**src/rtl/updown_sched_pkg.sv**
```systemverilog
// Shared definitions for the two-requester up/down counter scheduler:
// opcode and FSM state encodings plus default widths.
package updown_sched_pkg;

  localparam int DEF_WIDTH  = 8;
  localparam int DEF_STEP_W = 8;

  typedef enum logic [1:0] {
    OP_UP    = 2'b00,
    OP_DOWN  = 2'b01,
    OP_LOAD  = 2'b10,
    OP_CLEAR = 2'b11
  } op_e;

  typedef enum logic [1:0] {
    ST_IDLE = 2'b00,
    ST_RUN  = 2'b01,
    ST_LOAD = 2'b10,
    ST_DONE = 2'b11
  } state_e;

  // True for the opcodes that step the counter rather than load it.
  function automatic logic is_step_op(input op_e op);
    return (op == OP_UP) || (op == OP_DOWN);
  endfunction

endpackage

```
**src/rtl/updown_count_sched_rr_arbiter2.sv**
```systemverilog
// Two-way round-robin arbiter. The pointer remembers which requester was
// served last; on a tie the other one wins. After reset requester 0 wins.
module rr_arbiter2 (
  input  logic       clk,
  input  logic       reset,
  input  logic [1:0] req_i,
  input  logic       advance_i,
  output logic [1:0] gnt_o
);

  // 1 = requester 1 was served last, so requester 0 is favoured next.
  logic last_q;
  logic last_d;

  // One-hot grant from the pending requests and the last-served pointer.
  always_comb begin
    gnt_o = 2'b00;
    case (req_i)
      2'b01:   gnt_o = 2'b01;
      2'b10:   gnt_o = 2'b10;
      2'b11:   gnt_o = last_q ? 2'b01 : 2'b10;
      default: gnt_o = 2'b00;
    endcase
  end

  // Pointer moves only when a grant is actually taken.
  always_comb begin
    last_d = last_q;
    if (advance_i) begin
      last_d = gnt_o[1];
    end else begin
      last_d = last_q;
    end
  end

  // Last-served pointer register.
  always_ff @(posedge clk or negedge reset) begin
    if (!reset) begin
      last_q <= 1'b1;
    end else begin
      last_q <= last_d;
    end
  end

endmodule

```
**src/rtl/updown_count_sched.sv**
```systemverilog
// Scheduler that accepts UP/DOWN/LOAD/CLEAR commands from two requesters,
// arbitrates round-robin, and drives an external up/down counter. Reports a
// one-cycle done pulse per command with a sticky wrap flag.
module updown_count_sched
  import updown_sched_pkg::*;
#(
  parameter int WIDTH  = DEF_WIDTH,
  parameter int STEP_W = DEF_STEP_W
) (
  input  logic               clk,
  input  logic               reset,
  input  logic [1:0]         req_valid,
  output logic [1:0]         req_ready,
  input  logic [3:0]         req_op,
  input  logic [2*WIDTH-1:0] req_arg,
  input  logic [WIDTH-1:0]   cnt_value,
  output logic               cnt_en,
  output logic               cnt_up,
  output logic               cnt_load,
  output logic [WIDTH-1:0]   cnt_load_val,
  output logic               busy,
  output logic               owner,
  output logic               done,
  output logic               done_wrap
);

  state_e              state_q;
  logic                armed_q;      // low until the first clock after reset
  logic [STEP_W-1:0]   rem_q;        // steps still to issue in RUN
  logic                wrap_q;       // sticky wrap for the current command

  logic                cnt_en_q;
  logic                cnt_up_q;
  logic                cnt_load_q;
  logic [WIDTH-1:0]    cnt_load_val_q;
  logic                busy_q;
  logic                owner_q;
  logic                done_q;
  logic                done_wrap_q;

  logic [1:0]          gnt_d;
  logic                accept_d;
  logic                acc_idx_d;
  op_e                 acc_op_d;
  logic [WIDTH-1:0]    acc_arg_d;
  logic [STEP_W-1:0]   acc_step_d;
  logic                wrap_hit_d;
  logic                wrap_acc_d;

  rr_arbiter2 u_arb (
    .clk       (clk),
    .reset     (reset),
    .req_i     (req_valid),
    .advance_i (accept_d),
    .gnt_o     (gnt_d)
  );

  // Ready only in IDLE and only once the block has come out of reset.
  always_comb begin
    req_ready = 2'b00;
    if ((state_q == ST_IDLE) && armed_q) begin
      req_ready = gnt_d;
    end else begin
      req_ready = 2'b00;
    end
    accept_d = |req_ready;
  end

  // Select opcode and argument of the granted requester.
  always_comb begin
    acc_idx_d = gnt_d[1];
    acc_op_d  = OP_UP;
    acc_arg_d = '0;
    if (acc_idx_d) begin
      acc_op_d  = op_e'(req_op[3:2]);
      acc_arg_d = req_arg[2*WIDTH-1:WIDTH];
    end else begin
      acc_op_d  = op_e'(req_op[1:0]);
      acc_arg_d = req_arg[WIDTH-1:0];
    end
    acc_step_d = acc_arg_d[STEP_W-1:0];
  end

  // Wrap happens when a step is taken from the extreme value in its direction.
  always_comb begin
    wrap_hit_d = 1'b0;
    if ((state_q == ST_RUN) && cnt_en_q) begin
      wrap_hit_d = (cnt_up_q  && (cnt_value == {WIDTH{1'b1}})) ||
                   (!cnt_up_q && (cnt_value == {WIDTH{1'b0}}));
    end else begin
      wrap_hit_d = 1'b0;
    end
    wrap_acc_d = wrap_q | wrap_hit_d;
  end

  // Command FSM with all counter controls and status outputs registered.
  always_ff @(posedge clk or negedge reset) begin
    if (!reset) begin
      state_q        <= ST_IDLE;
      armed_q        <= 1'b0;
      rem_q          <= '0;
      wrap_q         <= 1'b0;
      cnt_en_q       <= 1'b0;
      cnt_up_q       <= 1'b0;
      cnt_load_q     <= 1'b0;
      cnt_load_val_q <= '0;
      busy_q         <= 1'b0;
      owner_q        <= 1'b0;
      done_q         <= 1'b0;
      done_wrap_q    <= 1'b0;
    end else begin
      armed_q <= 1'b1;
      case (state_q)
        ST_IDLE: begin
          if (accept_d) begin
            owner_q     <= acc_idx_d;
            wrap_q      <= 1'b0;
            busy_q      <= 1'b1;
            if (is_step_op(acc_op_d)) begin
              if (acc_step_d == '0) begin
                state_q     <= ST_DONE;
                done_q      <= 1'b1;
                done_wrap_q <= 1'b0;
              end else begin
                state_q  <= ST_RUN;
                rem_q    <= acc_step_d;
                cnt_en_q <= 1'b1;
                cnt_up_q <= (acc_op_d == OP_UP);
              end
            end else begin
              state_q    <= ST_LOAD;
              cnt_load_q <= 1'b1;
              if (acc_op_d == OP_LOAD) begin
                cnt_load_val_q <= acc_arg_d;
              end else begin
                cnt_load_val_q <= '0;
              end
            end
          end else begin
            state_q <= ST_IDLE;
          end
        end
        ST_RUN: begin
          wrap_q <= wrap_acc_d;
          if (rem_q == STEP_W'(1)) begin
            state_q     <= ST_DONE;
            cnt_en_q    <= 1'b0;
            cnt_up_q    <= 1'b0;
            rem_q       <= '0;
            done_q      <= 1'b1;
            done_wrap_q <= wrap_acc_d;
          end else begin
            rem_q <= rem_q - STEP_W'(1);
          end
        end
        ST_LOAD: begin
          state_q        <= ST_DONE;
          cnt_load_q     <= 1'b0;
          cnt_load_val_q <= '0;
          done_q         <= 1'b1;
          done_wrap_q    <= 1'b0;
        end
        ST_DONE: begin
          state_q     <= ST_IDLE;
          done_q      <= 1'b0;
          done_wrap_q <= 1'b0;
          busy_q      <= 1'b0;
        end
        default: begin
          state_q        <= ST_IDLE;
          cnt_en_q       <= 1'b0;
          cnt_load_q     <= 1'b0;
          cnt_load_val_q <= '0;
          done_q         <= 1'b0;
          done_wrap_q    <= 1'b0;
          busy_q         <= 1'b0;
        end
      endcase
    end
  end

  assign cnt_en       = cnt_en_q;
  assign cnt_up       = cnt_up_q;
  assign cnt_load     = cnt_load_q;
  assign cnt_load_val = cnt_load_val_q;
  assign busy         = busy_q;
  assign owner        = owner_q;
  assign done         = done_q;
  assign done_wrap    = done_wrap_q;

endmodule

```
**config.mk**
```make
export PLATFORM = asap7
export DESIGN_NAME = updown_count_sched
export DESIGN_NICKNAME = d
export VERILOG_FILES = /design/src/rtl/updown_sched_pkg.sv /design/src/rtl/updown_count_sched_rr_arbiter2.sv /design/src/rtl/updown_count_sched.sv
export SDC_FILE = /design/constraint.sdc
export NUM_CORES = 1
export LEC_CHECK = 0
export BUFFER_PORTS_ARGS = -buffer_cell BUFx4_ASAP7_75t_R
export CELL_PAD_IN_SITES_DETAIL_PLACEMENT = 1
export CELL_PAD_IN_SITES_GLOBAL_PLACEMENT = 1
export CORE_ASPECT_RATIO = 1.4
export CORE_MARGIN = 1.5
export CORE_UTILIZATION = 40
export CORNER = TC
export CTS_CLUSTER_SIZE = 20
export DETAILED_ROUTE_END_ITERATION = 12
export GPL_ROUTABILITY_DRIVEN = 0
export PLACE_DENSITY = 0.79
export SYNTH_ARGS = -nofsm -noshare
export SYNTH_HDL_FRONTEND = slang
export SYNTH_HIERARCHICAL = 1
export SYNTH_MINIMUM_KEEP_SIZE = 0
export SYNTH_SLANG_ARGS = --single-unit
```
**constraint.sdc**
```tcl
# times in ps, capacitances in fF
create_clock -name clk -period 400 [get_ports clk]
set_clock_uncertainty 15 [all_clocks]
set_input_delay 20 -clock clk [delete_from_list [all_inputs] [get_ports clk]]
set_output_delay 20 -clock clk [all_outputs]
set_load 2 [all_outputs]
```
# Yosys cells after proc, flatten, opt, wreduce, memory -nomap -nowiden
# Cells that the tools add are included.
# W data, S select, Z words.
[word_totals]
mem_bits_ro = 0
word_cells = 100
in_bits = 32
mem_count = 0
latchBits = 0
reg_bits = 28
ramBits = 0
output_inout_bits = 17
[classes]
n_eq_ne = 16
n_lt_le_gt_ge = 0
div_mod_pow = 0
bitwise_logic = 1
n_addsub = 1
shifts = 0
n_reduce_logical = 23
muxes = 46
n_mul = 0
[ops]
columns = ["op", "count"]
rows = [
  ["$mux W8", 8],
  ["$pmux W8 S2", 2],
  ["$mux W1", 20],
  ["$logic_not A8 Y1", 2],
  ["$mux W2", 7],
  ["$eq A2 B2 Y1 const B", 5],
  ["$pmux W1 S2", 5],
  ["$eq A8 B1 Y1 const B", 1],
  ["$eq A8 B8 Y1 const B", 1],
  ["$pmux W2 S4", 1],
  ["$reduce_and A4 Y1", 2],
  ["$sub A8 B1 Y8 const B", 1],
  ["$eq A2 B1 Y1 const B", 3],
  ["$ne A2 B1 Y1 const B", 3],
  ["$ne A2 B2 Y1 const B", 3],
  ["$pmux W2 S3", 1],
  ["$reduce_and A2 Y1", 3],
  ["$reduce_bool A2 Y1", 3],
  ["$reduce_and A5 Y1", 1],
  ["$logic_and A1 B1 Y1", 4],
  ["$logic_not A2 Y1", 2],
  ["$pmux W1 S4", 1],
  ["$reduce_or A2 Y1", 2],
  ["$pmux W1 S3", 1],
  ["4 further kinds", 5],
]

# Longest topological paths before layout
# Gate-level depths: netlist of the first run.
[depth]
word_depth = 8
ltp_mapped = 9
mapped_depth_nobuf = 8

# By module
# The synthesis of the first run kept the hierarchy.
[by_module_without_submodules]
columns = ["mod", "n_inst", "cells_each", "area_each_um2"]
rows = [
  ["updown_count_sched", 1, 189, 25.340],
  ["rr_arbiter2", 1, 7, 0.889],
]

# Worst setup path after synthesis of the first run
# No wires, ideal clock.
[synth_timing]
path_type = "reg-to-reg"
startpoint = "register u_arb.last_q"
endpoint = "register cnt_load_val_q[0], in the netlist cnt_load_val[0]"
setup_slack_ps = 71.8
required_time_ps = 366.2
stages_incl_launch_ff = 8
setup_ps = 18.8
t_arrival_ps = 294.4
synth_period_minus_slack_ps = 328.2
path_cell_list = "DFFASRHQNx1 OA21x2 NOR2x1 OR4x2 OR2x2 AOI21x1 BUFx6f OA21x2"
[synth_between]
elab_chain_len = 8
word_cells_on_any_way = 17
[synth_lines]
columns = ["element", "line", "rtl"]
rows = [
  ["start, declared", "updown_count_sched_rr_arbiter2.sv:12", "logic last_q;"],
  ["start signal, assigned", "updown_count_sched_rr_arbiter2.sv:41", "last_q <= last_d;"],
  ["$mux W2 (*)", "updown_count_sched_rr_arbiter2.sv:21", "2'b11: gnt_o = last_q ? 2'b01 : 2'b10;"],
  ["$pmux W2 S3 (*)", "updown_count_sched_rr_arbiter2.sv:18", "case (req_i)"],
  ["via gnt_d[1]", "updown_count_sched.sv:41", "logic [1:0] gnt_d;"],
  ["$mux W2", "updown_count_sched.sv:74", "if (acc_idx_d) begin"],
  ["$eq A2 B2 Y1", "updown_count_sched.sv:133", "if (acc_op_d == OP_LOAD) begin"],
  ["$mux W8", "updown_count_sched.sv:133", ""],
  ["$mux W8", "updown_count_sched.sv:119", "if (is_step_op(acc_op_d)) begin"],
  ["$mux W8", "updown_count_sched.sv:115", "if (accept_d) begin"],
  ["$pmux W8 S2", "updown_count_sched.sv:113", "case (state_q)"],
  ["end signal, assigned", "updown_count_sched.sv:134", "cnt_load_val_q <= acc_arg_d;"],
  ["end, declared", "updown_count_sched.sv:35", "logic [WIDTH-1:0] cnt_load_val_q;"],
]
# Mark *: on every way through the listed nets, which the timed path passes. The rest lies on a longest branch. The select of a mux whose other input is x is not followed.
# A chain may end at the register's enable or synchronous reset.

# Final worst setup path of the first run
[layout_timing]
startpoint = "register u_arb.last_q"
endpoint = "register rem_q[2]"
[layout_between]
elab_chain_len = 7
word_cells_on_any_way = 18
[layout_lines]
columns = ["element", "line", "rtl"]
rows = [
  ["$mux W2 (*)", "updown_count_sched_rr_arbiter2.sv:21", ""],
  ["$pmux W2 S3 (*)", "updown_count_sched_rr_arbiter2.sv:18", ""],
  ["via gnt_d[1]", "updown_count_sched.sv:41", ""],
  ["$mux W2 / $mux W8 (equally long branches)", "updown_count_sched.sv:74", ""],
  ["$eq A2 B1 Y1, or another cell as far along", "updown_sched_pkg.sv:24", "return (op == OP_UP) || (op == OP_DOWN);"],
  ["$logic_or A1 B1 Y1 / $mux W8 (equally long branches)", "updown_sched_pkg.sv:24, updown_count_sched.sv:119", ""],
  ["$ne A2 B1 Y1 (no line) / $mux W8 (equally long branches)", "--", ""],
  ["$reduce_and A4 Y1 (no line) / $pmux W8 S2 (equally long branches)", "--", ""],
  ["end signal, assigned", "updown_count_sched.sv:126", "rem_q <= acc_step_d;"],
  ["end signal, assigned", "updown_count_sched.sv:153", "rem_q <= rem_q - STEP_W'(1);"],
  ["end, declared", "updown_count_sched.sv:29", "logic [STEP_W-1:0] rem_q;"],
]
# Marks and branches as above.

==> flow_metrics.py, run 1 <==
metrics = {
    "finish": {
        "n_fill_cell": 502,
        "diodes": 0,
        "multi_input_area_sq_um": 13.4,
        "final_layout_size_suffix_gt1_share_pct": 36.7,
        "mostFrequentLayoutCell": "BUFx4",
        "seq_area_sq_um": 10.6,
        "fin_util_pct": 54.6,
        "stdcell_count": 353,
        "final_cell_mix": "BUFx4, TIEHIx1, DFFASRHQNx1, INVx1",
        "nets": 316,
        "syn2layout_area_growth_pct": 33.9,
    },
    "critical_path": {
        "ff2ff_path_depth": 7,
        "cpMaxStageDelayCell": "DFFASRHQNx1",
        "path_buf_inv": 1,
        "max_stage_delay_ps": 77,
        "crit_chain": "OA21x2 > INVx1 > OR5x1 > AO21x1 > AO21x1 > NAND2x1 > AO221x1",
        "worstPathArrival_ps": 395,
        "cp-start-kind": "flip-flop",
        "path_depth": 7,
        "cp_top_family": "compound AO/OA/AOI/OAI gates",
        "cpMostUsedCell": "AO21x1",
        "critPathRequiredTime_ps": 423,
        "cp-end-kind": "flip-flop",
        "crit_fanout": 16,
        "crit_type": "flip-flop to flip-flop",
    },
    "floorplan": {
        "num_rows": 35,
        "die_h_um": 12.6,
        "die_w_um": 9.84,
        "start_util_pct": 40.8,
        "die_area_sq_um": 124,
        "io_pins": 49,
        "core-area_sq_um": 64.3,
    },
    "cts": {
        "clk_pin_slew_ps": 47,
        "clock_latency_ps": 54,
        "tritoncts": "done",
        "cts-root-buf": "BUFx2",
        "cts_setup_buffers": 0,
        "clkSinkCount": 28,
        "cts_max_path_buffers": 2,
        "cts_max_level": 1,
        "cts_buffers": 3,
    },
    "global_routing": {
        "grt_max_degree": 29,
        "grt_pass1_wl_mm": 1.04,
        "grt_pass1_vias": 2098,
        "overflow": 0,
        "grt_usage_pct": 6.37,
    },
    "placed_design": {
        "numPortBuffers": 48,
        "dp_hpwl_um": 517,
        "dp.cells": 338,
    },
    "pwr": {
        "swShare_pct": 41.2,
        "p_clk_share_pct": 8.6,
        "pwr-share-seq_pct": 34.2,
        "switchingPower_uw": 199,
        "peakVddDrop_mv": 2.35,
        "p_leak_uw": 0.0246,
        "power_density_nw_per_um2": 13800,
        "p_int_uw": 285,
        "power_frac_comb_pct": 57.2,
    },
    "sta": {
        "fin_tns_setup_ps": 0,
        "tightestPinTransition_ps": 131,
        "hold_violations": 0,
        "rsz0062_at_grt": "no",
        "period_share_pct": 93.0,
        "relSlewSlack_pct": 59.2,
        "fmaxAchievable_mhz": 2690,
        "report.final.slew_viol_count": 0,
        "setup_viol": 0,
        "period_needed_ps": 372,
    },
    "drt": {
        "drt_first_pass_iters": 2,
        "vias_per_cell": 5.91,
        "drc_errors": 0,
        "wire_per_inst_um": 1.79,
        "wirelength_um": 633,
        "drt_iter0_drc": 23,
        "vias": 2087,
        "ant_nets": 0,
    },
    "outcome": {
        "status": "completed",
    },
    "synthesis": {
        "ys_seq_elements": 28,
        "synth-async-reset-ratio_pct": 100,
        "synthTopCellsByArea": "DFFASRHQNx1, AOI21x1, AND2x2",
        "yosys.area.top_type": "DFFASRHQNx1",
        "ys.flop_type": "DFFASRHQNx1",
        "yosysTopAreaCellShare_pct": 40.5,
        "yosysUniqueCellTypes": 34,
        "yosysSeqAreaShare_pct": 40.5,
        "yosysWarnings": 33,
        "syn_area_sq_um": 26.2,
        "synth_cells": 196,
        "post_synth.cell_area_avg_sq_um": 0.134,
    },
    "run": {
        "drv_cap": 0,
    },
    "min_path": {
        "hp-class": "input pin to async pin",
    },
}
power by group through the flow:
stage               sequential [uW]  clock [uW]  combinational, uW
floorplan                       163           0                219
global placement                169           0                274
finish                          166        41.7                277
CTS                             166        42.0                279
global route                    169        44.4                291
detailed placement              170           0                276
sequential cells by signal, summed over array words and instances, names as in the netlist:
name and count:
armed_q 1, busy 1, cnt_en 1, cnt_load 1, cnt_load_val 8, cnt_up 1
done 1, done_wrap 1, owner 1, rem_q 8, state_q 2, u_arb/last_q 1
wrap_q 1
worst min-delay path, stage by stage:
cell and delay (ps):
BUFx2 13, BUFx4 21, BUFx2 57
cell usage after synthesis, drive strengths merged (4+ instances only):
master	number
INV	29
OR3	6
OAI21	10
OAI22	5
NOR2	10
AOI21	16
NAND2	6
AO21	14
AND3	11
OR4	4
AND2	16
OA21	11
BUF	7
DFFASRHQN	28
layer usage:
| layer | track usage (%) | wire length (um) | vias to the layer above |
|---|---|---|---|
| M1 | - | - | 824 |
| M3 | 14.5 | 340 | 98 |
| M2 | 12.3 | 231 | 1144 |
| M7 | 0 | 0 | - |
| M5 | 1.60 | 15 | 0 |
| M4 | 2.30 | 45 | 21 |
| M6 | 0 | 0 | 0 |
final timing paths:
path / startpoint / end / slack, ps
min in group clk: req_arg[11] / cnt_load_val[3] / 3
max reg2reg: u_arb/last_q / rem_q[2] / 28
max in group asynchronous: reset / u_arb/last_q / 308
max: u_arb/last_q / rem_q[2] / 28
min: reset / done / 0.6
min reg2reg: busy / busy / 40
layout make-up:
type                       count  share of cell area [%]
timing repair buffer          63                    17.2
tie                           29                    3.61
tap                           70                    5.81
inverter                      29                    3.90
clock buffer                   4                    1.12
sequential                    28                    30.2
multi-input combinational    130                    38.1
metrics by stage:
stage / hold WS, ps / power (uW) / worst slack [ps] / cell area (sq um)
after floorplan: -21.7 / 383 / 71.8 / 27.4
after global placement: 20.8 / 443 / 39.7 / 33.9
after detailed placement: 20.6 / 446 / 34.3 / 33.9
after CTS: 1.24 / 487 / 28.2 / 35.0
after global routing: 1.47 / 504 / 13.6 / 35.1
final: 0.599 / 484 / 27.8 / 35.1
repair_timing:
action	CTS	global route
hold buffers	10	1
resized for setup	0	0
endpoints found under the hold margin	39	1
cell families after synthesis:
logic type,synth area share (%)
other,0.334
DFF,40.5
buffers and inverters,8.23
AOI/OAI and AO/OA,28.5
and+or+nand+nor,22.5
Power figures use the tool's default switching activity.
==> inputs of run 2 (changes only) <==
--- a/config.mk
+++ b/config.mk
@@ -15,7 +15,7 @@
 export CTS_CLUSTER_SIZE = 20
 export DETAILED_ROUTE_END_ITERATION = 12
 export GPL_ROUTABILITY_DRIVEN = 0
-export PLACE_DENSITY = 0.79
+export PLACE_DENSITY_LB_ADDON = 0.2
 export SYNTH_ARGS = -nofsm -noshare
 export SYNTH_HDL_FRONTEND = slang
 export SYNTH_HIERARCHICAL = 1
==> run 2 against run 1 <==
Against the previous run: via count fell by 0.24%; largest power group unchanged; critical path depth did not move; first-iteration DRC count rose by 120%; die area did not move; final cell count fell by 0.57%.
==> flow_metrics.py, run 2 (same netlist as run 1, synthesis figures left out) <==
metrics = {
    "pwr": {
        "power_frac_comb_pct": 58.3,
        "pwr-share-seq_pct": 35.1,
        "p_leak_uw": 0.0243,
        "power_uw": 474,
        "swShare_pct": 41.7,
        "p_clk_share_pct": 6.6,
        "p_int_uw": 276,
        "power_density_nw_per_um2": 13600,
        "peakVddDrop_mv": 2.32,
        "switchingPower_uw": 198,
    },
    "sta": {
        "setup_ws_ps": 31.5,
        "report.final.slew_viol_count": 0,
        "period_needed_ps": 369,
        "hold_violations": 0,
        "setup_viol": 0,
        "fmaxAchievable_mhz": 2710,
        "rsz0062_at_grt": "no",
        "fin_tns_setup_ps": 0,
        "period_share_pct": 92.1,
        "relSlewSlack_pct": 60.5,
        "tightestPinTransition_ps": 127,
    },
    "critical_path": {
        "max_stage_delay_ps": 76,
        "cpMostUsedCell": "AO21x1",
        "cp-start-kind": "flip-flop",
        "crit_chain": "OA21x2 > INVx1 > OR5x1 > AO21x1 > AO21x1 > NAND2x1 > AO221x1",
        "cpMaxStageDelayCell": "DFFASRHQNx1",
        "crit_type": "flip-flop to flip-flop",
        "worstPathArrival_ps": 393,
        "critPathRequiredTime_ps": 425,
        "crit_fanout": 16,
        "cp-end-kind": "flip-flop",
    },
    "placed_design": {
        "dp_hpwl_um": 530,
        "dpl_cell_area_sq_um": 33.9,
        "numPortBuffers": 48,
        "pre_cts_ws_ps": 33.2,
    },
    "floorplan": {
        "io_pins": 49,
        "core-area_sq_um": 64.3,
        "num_rows": 35,
        "die_area_sq_um": 124,
        "die_h_um": 12.6,
        "start_util_pct": 40.8,
        "die_w_um": 9.84,
    },
    "cts": {
        "cts_max_level": 1,
        "holdBufCountCts": 10,
        "cts_setup_buffers": 0,
        "tritoncts": "done",
        "post_cts_resized": 0,
        "cts-root-buf": "BUFx2",
        "clkSinkCount": 28,
        "cts_buffers": 3,
        "clock_latency_ps": 52,
        "cts_max_path_buffers": 2,
        "clk_pin_slew_ps": 44,
    },
    "finish": {
        "final_layout_size_suffix_gt1_share_pct": 36.3,
        "nets": 315,
        "mostFrequentLayoutCell": "BUFx4",
        "final_cell_mix": "BUFx4, TIEHIx1, DFFASRHQNx1, INVx1",
        "syn2layout_area_growth_pct": 32.9,
        "diodes": 0,
        "fin_area_sq_um": 34.9,
    },
    "drt": {
        "vias_per_cell": 5.93,
        "wirelength_um": 637,
        "drt_first_pass_iters": 3,
        "ant_nets": 0,
        "drt_iter0_drc": 51,
        "wire_per_inst_um": 1.81,
        "vias": 2082,
        "drc_errors": 0,
    },
    "min_path": {
        "hp-class": "input pin to flip-flop",
    },
    "global_routing": {
        "overflow": 0,
        "grt_pass1_vias": 2160,
        "grt_pass1_wl_mm": 1.05,
        "grt_max_degree": 29,
        "grt_usage_pct": 6.41,
    },
    "run": {
        "drv_cap": 0,
    },
    "outcome": {
        "status": "completed",
    },
}
==> run 2: cell type report <==
| cell class | instances | area (sq um) |
|---|---|---|
| Sequential cell | 28 | 10.6 |
| Clock buffer | 3 | 0.219 |
| Tap cell | 70 | 2.04 |
| Fill cell | 488 | 29.4 |
| Multi-Input combinational cell | 130 | 13.4 |
| Timing Repair Buffer | 62 | 5.98 |
| Inverter | 29 | 1.37 |
| Tie cell | 29 | 1.27 |
==> run 2: path summary, 6_finish.rpt <==
| kind | depth (start not counted) | endpoint | slack (ps) | start |
|---|---|---|---|---|
| worst max register to register | 7 | rem_q[2] | 31 | u_arb/last_q |
| worst min register to register | 1 | cnt_load | 40 | cnt_load |
| min in group asynchronous | 3 | wrap_q | 3 | reset |
| worst max-delay path | 7 | rem_q[2] | 31 | u_arb/last_q |
| worst min-delay path | 4 | cnt_up | 3 | req_op[0] |
| max in group asynchronous | 3 | u_arb/last_q | 308 | reset |
==> run 2: power groups by stage <==
stage               Combinational, uW  Sequential (uW)  Clock [uW]
global route                      292              170        34.2
detailed placement                277              170           0
CTS                               279              167        32.3
floorplan                         219              163           0
finish                            276              166        31.5
global placement                  274              169           0
==> run 2: worst max-delay path: cells and delay by family (launching register included) <==
kind | cells | cell delay, ps
compound gates | 4 | 144
simple gates | 2 | 87
flops | 1 | 76
buf+inv | 1 | 33
==> run 2: through the flow <==
stage	hold WS, ps	utilization (%)	instances
finish	2.64	54.2	351
global route	2.56	54.2	351
CTS	1.97	54.2	351
detailed placement	21.1	52.7	338
global placement	20.9	52.7	338
floorplan	-21.7	-	223
==> run 2: layer usage <==
layer / share of wire (%) / GRT usage (%) / wire, um
M4: 8.9 / 2.72 / 57
M5: 2.4 / 1.57 / 15
M3: 54 / 14.6 / 346
M7: 0 / 0 / 0
M6: 0 / 0 / 0
M2: 34 / 12.0 / 218
